## src/rtl/if_id_queue.sv

```systemverilog
// Fetch-to-decode FWFT instruction queue: one-cycle push-to-head latency, NOP bubble when empty.
// Backpressure: in_ready drops only when full (independent of out_ready); flush empties it in one edge.
module if_id_queue #(
  parameter int DEPTH = 4,
  parameter int XLEN  = 32
) (
  input  logic                         clk,
  input  logic                         reset,
  input  logic                         in_valid,
  input  logic [XLEN-1:0]              in_pc,
  input  logic [XLEN-1:0]              in_instr,
  output logic                         in_ready,
  output logic                         out_valid,
  output logic [XLEN-1:0]              out_pc,
  output logic [XLEN-1:0]              out_instr,
  output logic                         out_illegal,
  input  logic                         out_ready,
  input  logic                         flush,
  output logic [$clog2(DEPTH+1)-1:0]   count
);

  localparam int PW = $clog2(DEPTH);
  localparam int CW = $clog2(DEPTH+1);
  localparam logic [XLEN-1:0] NOP_INSTR = XLEN'(32'h0000_0013);

  logic [DEPTH-1:0][XLEN-1:0] pc_mem;
  logic [DEPTH-1:0][XLEN-1:0] instr_mem;
  logic [PW-1:0]              rd_ptr;
  logic [PW-1:0]              wr_ptr;
  logic [CW-1:0]              occ;
  logic                       push;
  logic                       pop;

  assign in_ready  = (occ < CW'(DEPTH));
  assign out_valid = (occ != '0);
  assign push      = in_valid && in_ready;
  assign pop       = out_valid && out_ready;
  assign count     = occ;

  // Head is read straight from storage; an empty queue shows a canonical bubble.
  assign out_pc      = out_valid ? pc_mem[rd_ptr]    : '0;
  assign out_instr   = out_valid ? instr_mem[rd_ptr] : NOP_INSTR;
  assign out_illegal = out_valid && (out_instr[1:0] != 2'b11);

  always_ff @(posedge clk or posedge reset) begin
    if (reset) begin
      pc_mem    <= '0;
      instr_mem <= '0;
      rd_ptr    <= '0;
      wr_ptr    <= '0;
      occ       <= '0;
    end else if (flush) begin
      // Flush wins over any same-cycle push or pop.
      occ    <= '0;
      rd_ptr <= wr_ptr;
    end else begin
      if (push) begin
        pc_mem[wr_ptr]    <= in_pc;
        instr_mem[wr_ptr] <= in_instr;
        wr_ptr            <= wr_ptr + PW'(1);
      end
      if (pop) begin
        rd_ptr <= rd_ptr + PW'(1);
      end
      case ({push, pop})
        2'b10:   occ <= occ + CW'(1);
        2'b01:   occ <= occ - CW'(1);
        default: occ <= occ;
      endcase
    end
  end

endmodule

```

## config.mk

```make
export PLATFORM = ihp-sg13g2
export DESIGN_NAME = if_id_queue
export DESIGN_NICKNAME = d
export VERILOG_FILES = /design/src/rtl/if_id_queue.sv
export SDC_FILE = /design/constraint.sdc
export NUM_CORES = 1
export LEC_CHECK = 0
export BUFFER_PORTS_ARGS = -buffer_cell sg13g2_buf_4
export CAP_MARGIN = 20
export CORE_UTILIZATION = 45
export DETAILED_ROUTE_END_ITERATION = 10
export GPL_ROUTABILITY_DRIVEN = 0
export PLACE_DENSITY = 0.78
export SYNTH_ARGS = -nofsm -noshare
export SYNTH_HDL_FRONTEND = slang
export SYNTH_SLANG_ARGS = --single-unit
export TNS_END_PERCENT = 20
```

## constraint.sdc

```tcl
create_clock -name clk -period 11.2 [get_ports clk]
set_input_delay 2.8 -clock clk [delete_from_list [all_inputs] [get_ports clk]]
set_output_delay 2.8 -clock clk [all_outputs]
set_load 0.02 [all_outputs]
```

==> results.toml, run 1 <==
[run_status]
status = "completed"

[clock_tree]
cts_setup_buffers = 0
cts.repair.resized = 0
cts_max_path_buffers = 3
root_buffer = "buf_8"
path_clk_slew_ns = 0.03
cts_tree = "built"
h-tree-depth = 3
cts_sinks = 263
clkLatencyLatePin_ns = 0.30
holdBufCountCts = 0
numCtsBuffers = 42

[timing]
drv_fanout = 0
finalCriticalPeriod_ns = 4.99
tns_ns = 0
whs_ns = 0.314
drv_slew = 0
finalHoldViolCount = 0
finClkSkew_ns = 0.00478
finalWorstSetupSlack_ns = 6.21
finalSetupViolCount = 0
rsz0062_at_grt = "no"
relSlewSlack_pct = 61.6
min_period_over_period_pct = 44.6
fmax_ghz = 0.200
tightest_slew_ns = 0.964

[route]
via_count = 6631
vias_per_cell = 6.73
wire_per_inst_um = 36.9
wirelength_um = 36400
drc = 0
ant_nets = 0
dr.pass1.iters = 4
drt_iter0_drc = 264

[power_and_ir_drop]
leakage_nw = 1660
p_comb_share_pct = 24.1
irDropWorstVdd_v = 0.00117
power_density_nw_per_um2 = 149
power_mw = 3.85
p_seq_share_pct = 53.6
switching_power_mw = 0.762
internal_power_mw = 3.08
switching_share_pct = 19.8
clockPowerShare_pct = 22.3

[worst_setup_path]
critPathBufInv = 4
startpoint_type = "flop"
cpPeakStageDelay_ns = 0.42
crit_path_frequent_cell = "buf_1"
crit_arrival_ns = 2.19
required_ns = 8.40
crit_path_end_kind = "output port"
path_class = "reg -> out"
path_max_fanout = 8
cp_cell_sequence = "buf_1, buf_1, buf_1, mux4_1, and2_1, buf_4"
slowest_stage = "buf_1"
crit_family = "buffers and inverters"

[floorplanning]
die_area_sq_um = 65900
io_pins = 139
row_count = 58
die_y_um = 257
fp.coreArea_sq_um = 48500
start_util_pct = 45.6
die_w_um = 257
taps = 0

[synthesis]
synthesis.area_sq_um = 22100
synth_cells = 743
synth_nets = 812
synth_xor_area_share_pct = 0.262
seq_area_frac_synth_pct = 58.2
synth-simple-area-share_pct = 3.48
synthMuxAreaShare_pct = 32.3
ys_types = 32
synth_warnings = 1
synthTopCellsByArea = "dfrbpq_1 58%, mux2_1 21%, mux4_1 11%"
yosysTopAreaCell = "dfrbpq_1"
synth_comb_area_leader = "multiplexers"
yosysTopAreaCellShare_pct = 58.2
synth_compound_area_share_pct = 0.459
avgSynthCellArea_sq_um = 29.8
ys_ff_latch = 263

[global_routing]
grt_pass1_vias = 7627
grt_pass1_wl_um = 56000
antenna_found_initial = 0
grtUsageTotal_pct = 7.27
grt_start_max_net_pins = 9
grt_overflow_total = 0

[run]
cap_violations = 0

[final_layout]
final_nets = 1049
area_growth_syn_to_layout_pct = 16.8
drive_above_1_share_pct = 20.1
n_antenna_cell = 0

[place]
dpl.hpwl_um = 27300
port_buffers = 138
dp_slack_ns = 6.11

[min_path]
hold_path_class = "reg -> reg"
==> sequential cells by signal (all words and copies together), names as in the netlist <==
signal	flops
rd_ptr	2
pc_mem	128
count	3
instr_mem	128
wr_ptr	2
==> cell families after synthesis <==
family                    Yosys count
and+or+nand+nor                    83
AOI/OAI and AO/OA                  10
DFF                               263
xor gates and xnor gates            4
buffers and inverters              60
muxes                             323
==> final cells by class <==
cell class	instances	area [sq um]
repair buffers	247	2790
multi-input cells	420	8070
flip-flops and latches	263	12900
clock buffers	49	2030
inverters	6	52.6
fillers	2389	22700
clock inverters	1	5.44
==> Yosys cell counts, drive strengths merged <==
cell      n
a21o      1
a21oi     4
a221oi    1
a22oi     1
and2     62
buf      54
dfrbpq  263
inv       6
mux2    259
mux4     64
nand2     4
nand2b    1
nand3     1
nand4     1
nor2      4
nor2b     3
nor3      1
nor4      2
o21ai     3
or2       4
xnor2     1
xor2      3
==> worst paths after layout <==
kind / from / end / depth (start not counted) / slack [ns]
hold / removal: pc_mem[80] / pc_mem[80] / 1 / 0.31
hold reg to reg: pc_mem[80] / pc_mem[80] / 1 / 0.31
setup reg to reg: count[2] / pc_mem[5] / 7 / 8.69
setup / recovery: rd_ptr[1] / out_instr[17] / 6 / 6.21
min in group asynchronous: reset / pc_mem[51] / 2 / 2.74
max in group asynchronous: reset / instr_mem[85] / 9 / 6.82
==> routing by layer <==
layer | wire (um) | track usage [%] | share of wire (%)
Metal5 | 0 | 0 | 0
Metal4 | 120 | 0 | 0.33
Metal2 | 19300 | 17.4 | 53
Metal3 | 17000 | 12.2 | 47
==> cell usage in the layout, fill, tap and decap left out <==
cell type	n
buf_8	9
inv_2	1
buf_1	109
inv_8	1
xnor2_1	1
nand3_1	1
dfrbpq_1	263
o21ai_1	3
nor2_1	4
mux4_1	64
buf_4	138
or2_1	3
a221oi_1	1
a22oi_1	1
buf_16	40
mux2_1	255
nand4_1	1
nor3_2	1
xor2_1	3
inv_1	4
nand2b_2	1
a21oi_1	4
and2_1	62
nor4_1	1
nor2b_1	3
inv_4	1
a21o_1	1
or2_2	1
mux2_2	4
nand2_1	4
nor4_2	1
==> stage by stage <==
stage | utilization [%] | cell area [sq um] | instances
CTS | 53.3 | 25800 | 986
floorplan | - | 22100 | 743
detailed placement | 49.1 | 23800 | 936
finish | 53.3 | 25800 | 986
global placement | 49.1 | 23800 | 936
global route | 53.3 | 25800 | 986
==> power by group through the flow <==
stage | Combinational, mW | Clock [mW] | Sequential [mW]
2_1_floorplan | 0.746 | 0 | 2.03
3_3_place_gp | 0.917 | 0 | 2.06
3_5_place_dp | 0.930 | 0 | 2.07
4_1_cts | 0.938 | 0.861 | 2.06
5_1_grt | 0.994 | 0.893 | 2.10
6_report | 0.926 | 0.859 | 2.06
(Power assumes the default switching activity.)
==> run 2: changes to the inputs <==
- ABC_AREA: not set -> 1
- PLACE_DENSITY: 0.78 -> 0.8
- clock period: 11.2 -> 4.3 ns (I/O delays scaled with it)
==> run 2 against run 1 <==
Net effect:
- global-route usage is 0.96 points higher
- worst setup slack got worse by 4.9 ns
- via count is 60% higher
- critical path depth is 3 higher
- utilization is 1.1 points lower
- synthesized cell count grew 95%
- die area rose by 6.5%
- hold slack lost 0.031 ns
- largest cell class unchanged
==> results.toml, run 2 <==
[synthesis]
synth_cells = 1447
synthesis.area_sq_um = 23800
synth-main-ff-cell = "dfrbpq_1"
ys_types = 24
yosysTopAreaCellShare_pct = 54.1
synthTopCellsByArea = "dfrbpq_1 54%, o21ai_1 13%, nand2_1 8.1%"
ys_ff_latch = 263
synth_nets = 1516
yosysTopAreaCell = "dfrbpq_1"
seq_area_frac_synth_pct = 54.1
synth.most_common_cell = "o21ai_1"
synth_warnings = 1
avgSynthCellArea_sq_um = 16.4
synthTopCellsByCount = "328 x o21ai_1, 267 x nand2_1, 263 x dfrbpq_1, 138 x inv_1, 131 x a21oi_1"

[worst_setup_path]
crit_family = "buffers and inverters"
startpoint_type = "flop"
crit_path_end_kind = "output port"
required_ns = 3.22
path_max_fanout = 8
path_class = "reg -> out"
slowest_stage = "dfrbpq_1"
r2r_slack_ns = 2.53
critPathBufInv = 7
cpPeakStageDelay_ns = 0.20
crit_cells = 9
cp_cell_sequence = "inv_1, buf_2, buf_1, buf_1, buf_1, buf_1, nand3_1, a21oi_1, buf_4"
crit_arrival_ns = 1.87
rr_worst_depth = 9
crit_path_frequent_cell = "buf_1"

[timing]
finalCriticalPeriod_ns = 2.94
tightest_slew_ns = 0.346
min_period_over_period_pct = 68.4
drv_slew = 0
finalHoldViolCount = 0
finClkSkew_ns = 0.00882
drv_fanout = 0
tns_ns = 0
relSlewSlack_pct = 86.2
rsz0062_at_grt = "no"
finalSetupViolCount = 0
fmax_ghz = 0.340

[global_routing]
grt_overflow_total = 0
grt_pass1_wl_um = 70300
grt_pass1_vias = 10785
antenna_found_initial = 0
grt_start_max_net_pins = 9
grtUsageTotal_pct = 8.24

[place]
post_dp_cell_area_sq_um = 25100
port_buffers = 138
dpl.hpwl_um = 33700

[power_and_ir_drop]
switching_power_mw = 2.98
leakage_nw = 1750
p_seq_share_pct = 49.0
irDropWorstVdd_v = 0.0125
internal_power_mw = 7.64
clockPowerShare_pct = 21.2
switching_share_pct = 28.0
p_comb_share_pct = 29.8
power_density_nw_per_um2 = 392

[route]
ant_nets = 0
dr.pass1.iters = 5
vias_per_cell = 6.18
wire_per_inst_um = 26.2
wirelength_um = 44900
drt_iter0_drc = 577
drc = 0
via_count = 10610

[clock_tree]
path_clk_slew_ns = 0.02
cts_setup_buffers = 0
cts_max_path_buffers = 3
numCtsBuffers = 42
h-tree-depth = 3
holdBufCountCts = 0
root_buffer = "buf_8"
cts_sinks = 263
cts_tree = "built"
cts.repair.resized = 0
clkLatencyLatePin_ns = 0.31

[final_layout]
regArea_sq_um = 12900
n_antenna_cell = 0
area_growth_syn_to_layout_pct = 14.0
final_nets = 1779
multi_input_area_sq_um = 8030
drive_above_1_share_pct = 11.6
final_cell_mix = "328 x o21ai_1, 267 x nand2_1, 263 x dfrbpq_1"
final_common_cell = "o21ai_1"
fill_cells = 2861
fin_area_sq_um = 27100

[run]
cap_violations = 0

[floorplanning]
io_pins = 139
fp.coreArea_sq_um = 52000
start_util_pct = 45.7
die_y_um = 265
row_count = 60
die_area_sq_um = 70200
die_w_um = 265
taps = 0

[run_status]
status = "completed"

[min_path]
hold_depth = 2
hold_path_class = "reg -> reg"
run 2: cell count changes in the layout (fill, tap and decap cells not counted), moves of 123 or more:
cell,before,now
o21ai_1,3,328
mux2_1,255,0
nand2_1,4,267
inv_1,4,138
a21oi_1,4,131
nand2b_1,0,123
run 2: worst paths after layout:
path / from / endpoint
worst max-delay path: rd_ptr[1] / out_pc[11]
min in group asynchronous: reset / pc_mem[78]
worst min register to register: instr_mem[61] / instr_mem[61]
worst max register to register: count[2] / pc_mem[108]
max in group asynchronous: reset / instr_mem[47]
worst min-delay path: instr_mem[61] / instr_mem[61]
run 2: cell families (layout without fill, tap and decap cells):
family | count (synthesis) | after routing | share of synthesized area (%)
AOI/OAI and AO/OA | 463 | 463 | 17.7
xor gates and xnor gates | 4 | 4 | 0.244
buffers and inverters | 250 | 519 | 12.1
DFF | 263 | 263 | 54.1
and+or+nand+nor | 467 | 467 | 15.8
run 2: layout make-up:
cell class	count	share of cell area [%]
sequential	263	47.5
multi-input combinational	934	29.6
timing repair buffer	329	12.5
clock buffer	49	7.47
inverter	140	2.87
clock inverter	1	0.0201
run 2: tightest hold or removal path, stage by stage, from the launching register on:
cell and delay [ns]:
dfrbpq_1 0.17, nand2_1 0.04, o21ai_1 0.04
run 2: routing by layer:
layer | GRT usage (%) | wire length (um) | vias up
Metal1 | - | - | 5463
Metal2 | 19.9 | 23400 | 4918
Metal3 | 13.6 | 20500 | 226
Metal4 | 0.0676 | 1060 | 3
Metal5 | 0 | 21 | -
run 2: metrics by stage:
step	setup slack [ns]	cells	total power [mW]	utilization, %	hold WS, ns
2_1_floorplan	0.770	1447	7.35	-	0.265
3_3_place_gp	1.67	1666	8.25	48.2	0.275
3_5_place_dp	1.62	1666	8.36	48.2	0.279
4_1_cts	1.27	1716	10.6	52.1	0.287
5_1_grt	1.09	1716	11.1	52.1	0.295
6_report	1.36	1716	10.6	52.1	0.283
run 2: power groups by stage:
stage                     combinational, mW  sequential, mW  clock, mW
final                                  3.17            5.21       2.25
after floorplan                        2.23            5.13          0
after detailed placement               3.14            5.22          0
after CTS                              3.17            5.21       2.27
after global routing                   3.51            5.28       2.36
after global placement                 3.05            5.20          0
==> run 3: changes to the inputs <==
- clock period: 4.3 -> 2.45 ns (I/O delays scaled with it)
==> run 3 against run 2 <==
Net effect:
- wire length about the same
- sequential power rose by 75%
- register-to-register slack got worse by 1.7 ns
- clock skew up 0.0054 ns
- highest routed layer is now Metal4
==> results.toml, run 3 (synthesis results as in run 2) <==
[run_status]
status = "completed"

[power_and_ir_drop]
leakage_nw = 1730
irDropWorstVdd_v = 0.00662
power_mw = 18.7
power_density_nw_per_um2 = 683

[route]
via_count = 10589
dr.pass1.iters = 4
wire_per_inst_um = 25.9
drc = 0
vias_per_cell = 6.09
ant_nets = 0
wirelength_um = 45000
drt_iter0_drc = 558

[worst_setup_path]
cpPeakStageDelay_ns = 0.24
startpoint_type = "flop"
crit_path_end_kind = "output port"
crit_family = "buffers and inverters"
crit_path_frequent_cell = "buf_1"
path_max_fanout = 8
critPathBufInv = 4
crit_arrival_ns = 1.63
cp_cell_sequence = "nor2_1, nand2_2, inv_1, buf_1, buf_1, a21oi_1, buf_4"
slowest_stage = "dfrbpq_1"
required_ns = 1.84
path_class = "reg -> out"

[timing]
finalCriticalPeriod_ns = 2.24
tightest_slew_ns = 0.408
drv_slew = 0
finalWorstSetupSlack_ns = 0.210
rsz0062_at_grt = "no"
tns_ns = 0
min_period_over_period_pct = 91.4
fmax_ghz = 0.446
drv_fanout = 0
relSlewSlack_pct = 83.7
whs_ns = 0.284
finClkSkew_ns = 0.0142
finalSetupViolCount = 0
finalHoldViolCount = 0

[final_layout]
n_antenna_cell = 0
final_nets = 1801
final_common_cell = "o21ai_1"
area_growth_syn_to_layout_pct = 14.8
instances_no_fill = 1738
drive_above_1_share_pct = 12.1
final_cell_mix = "328 x o21ai_1, 267 x nand2_1, 263 x dfrbpq_1"

[floorplanning]
io_pins = 139
die_w_um = 265
row_count = 60
die_area_sq_um = 70200
fp.coreArea_sq_um = 52000
taps = 0
start_util_pct = 45.7
die_y_um = 265

[place]
port_buffers = 138
dp_cells = 1688
dpl.hpwl_um = 34200
dp_slack_ns = 0.449

[run]
cap_violations = 0

[global_routing]
gr-usage-metal3_pct = 13.3
grt_overflow_total = 0
grt_start_max_net_pins = 9
antenna_found_initial = 0
grtUsageTotal_pct = 8.34
grtUsagemetal2_pct = 20.7
grt_busiest_layer = "Metal2"
grt_pass1_vias = 10659
grt_pass1_wl_um = 70900
grt_util_metal4_pct = 0.129

[clock_tree]
cts_max_path_buffers = 3
path_clk_slew_ns = 0.03
h-tree-depth = 3
cts_sinks = 263
root_buffer = "buf_8"
clkLatencyLatePin_ns = 0.31
cts_tree = "built"
numCtsBuffers = 42

[min_path]
hold_path_class = "reg -> reg"
==> run 3: cell types whose count changed in the layout (fill, tap and decap cells not counted), sizes merged <==
cell	change
buf	+22
==> run 3: final timing paths <==
check                                    from             end  slack [ns]  cells past startpoint
worst max register to register       count[2]   instr_mem[71]        0.86                      7
max in group asynchronous               reset  instr_mem[100]        1.14                      5
worst max-delay path                 count[2]      out_pc[17]        0.21                      7
min in group asynchronous               reset       wr_ptr[0]        0.75                      3
worst min register to register  instr_mem[15]   instr_mem[15]        0.28                      2
worst min-delay path            instr_mem[15]   instr_mem[15]        0.28                      2
==> run 3: layout make-up <==
type	count	area (sq um)
fill	2880	24700
sequential	263	12900
multi-input combinational	934	8030
timing repair buffer	351	3610
clock buffer	49	2030
inverter	140	782
clock inverter	1	5.44
==> run 3: stage by stage <==
step | instance area (sq um) | utilization (%)
6_report | 27300 | 52.5
5_1_grt | 27300 | 52.5
4_1_cts | 27300 | 52.5
3_5_place_dp | 25300 | 48.6
3_3_place_gp | 25300 | 48.6
2_1_floorplan | 23800 | -
==> run 3: worst reg2reg max path, stage by stage (launching register included) <==
cell and delay (ns):
dfrbpq_1 0.24, inv_8 0.05, nand2_2 0.08, nor2_2 0.13
nand3_1 0.38, buf_1 0.25, buf_1 0.18, o21ai_1 0.13
==> run 3: power breakdown <==
| group | total [mW] | internal, mW | switching [mW] |
|---|---|---|---|
| Clock | 3.94 | 2.63 | 1.30 |
| Sequential | 9.14 | 8.48 | 0.661 |
| Combinational | 5.59 | 2.36 | 3.24 |
==> run 3: timing repair <==
action / in CTS / in global routing
setup endpoints to repair: 0 / 8
resized for setup: 0 / 2
hold buffers: 0 / 0
setup buffers: 0 / 0
==> run 3: routing by layer <==
layer   vias to the layer above  wire length [um]
Metal1                     5517                 -
Metal3                      189             19900
Metal2                     4883             24000
Metal4                        0              1060
Metal5                        -                 0
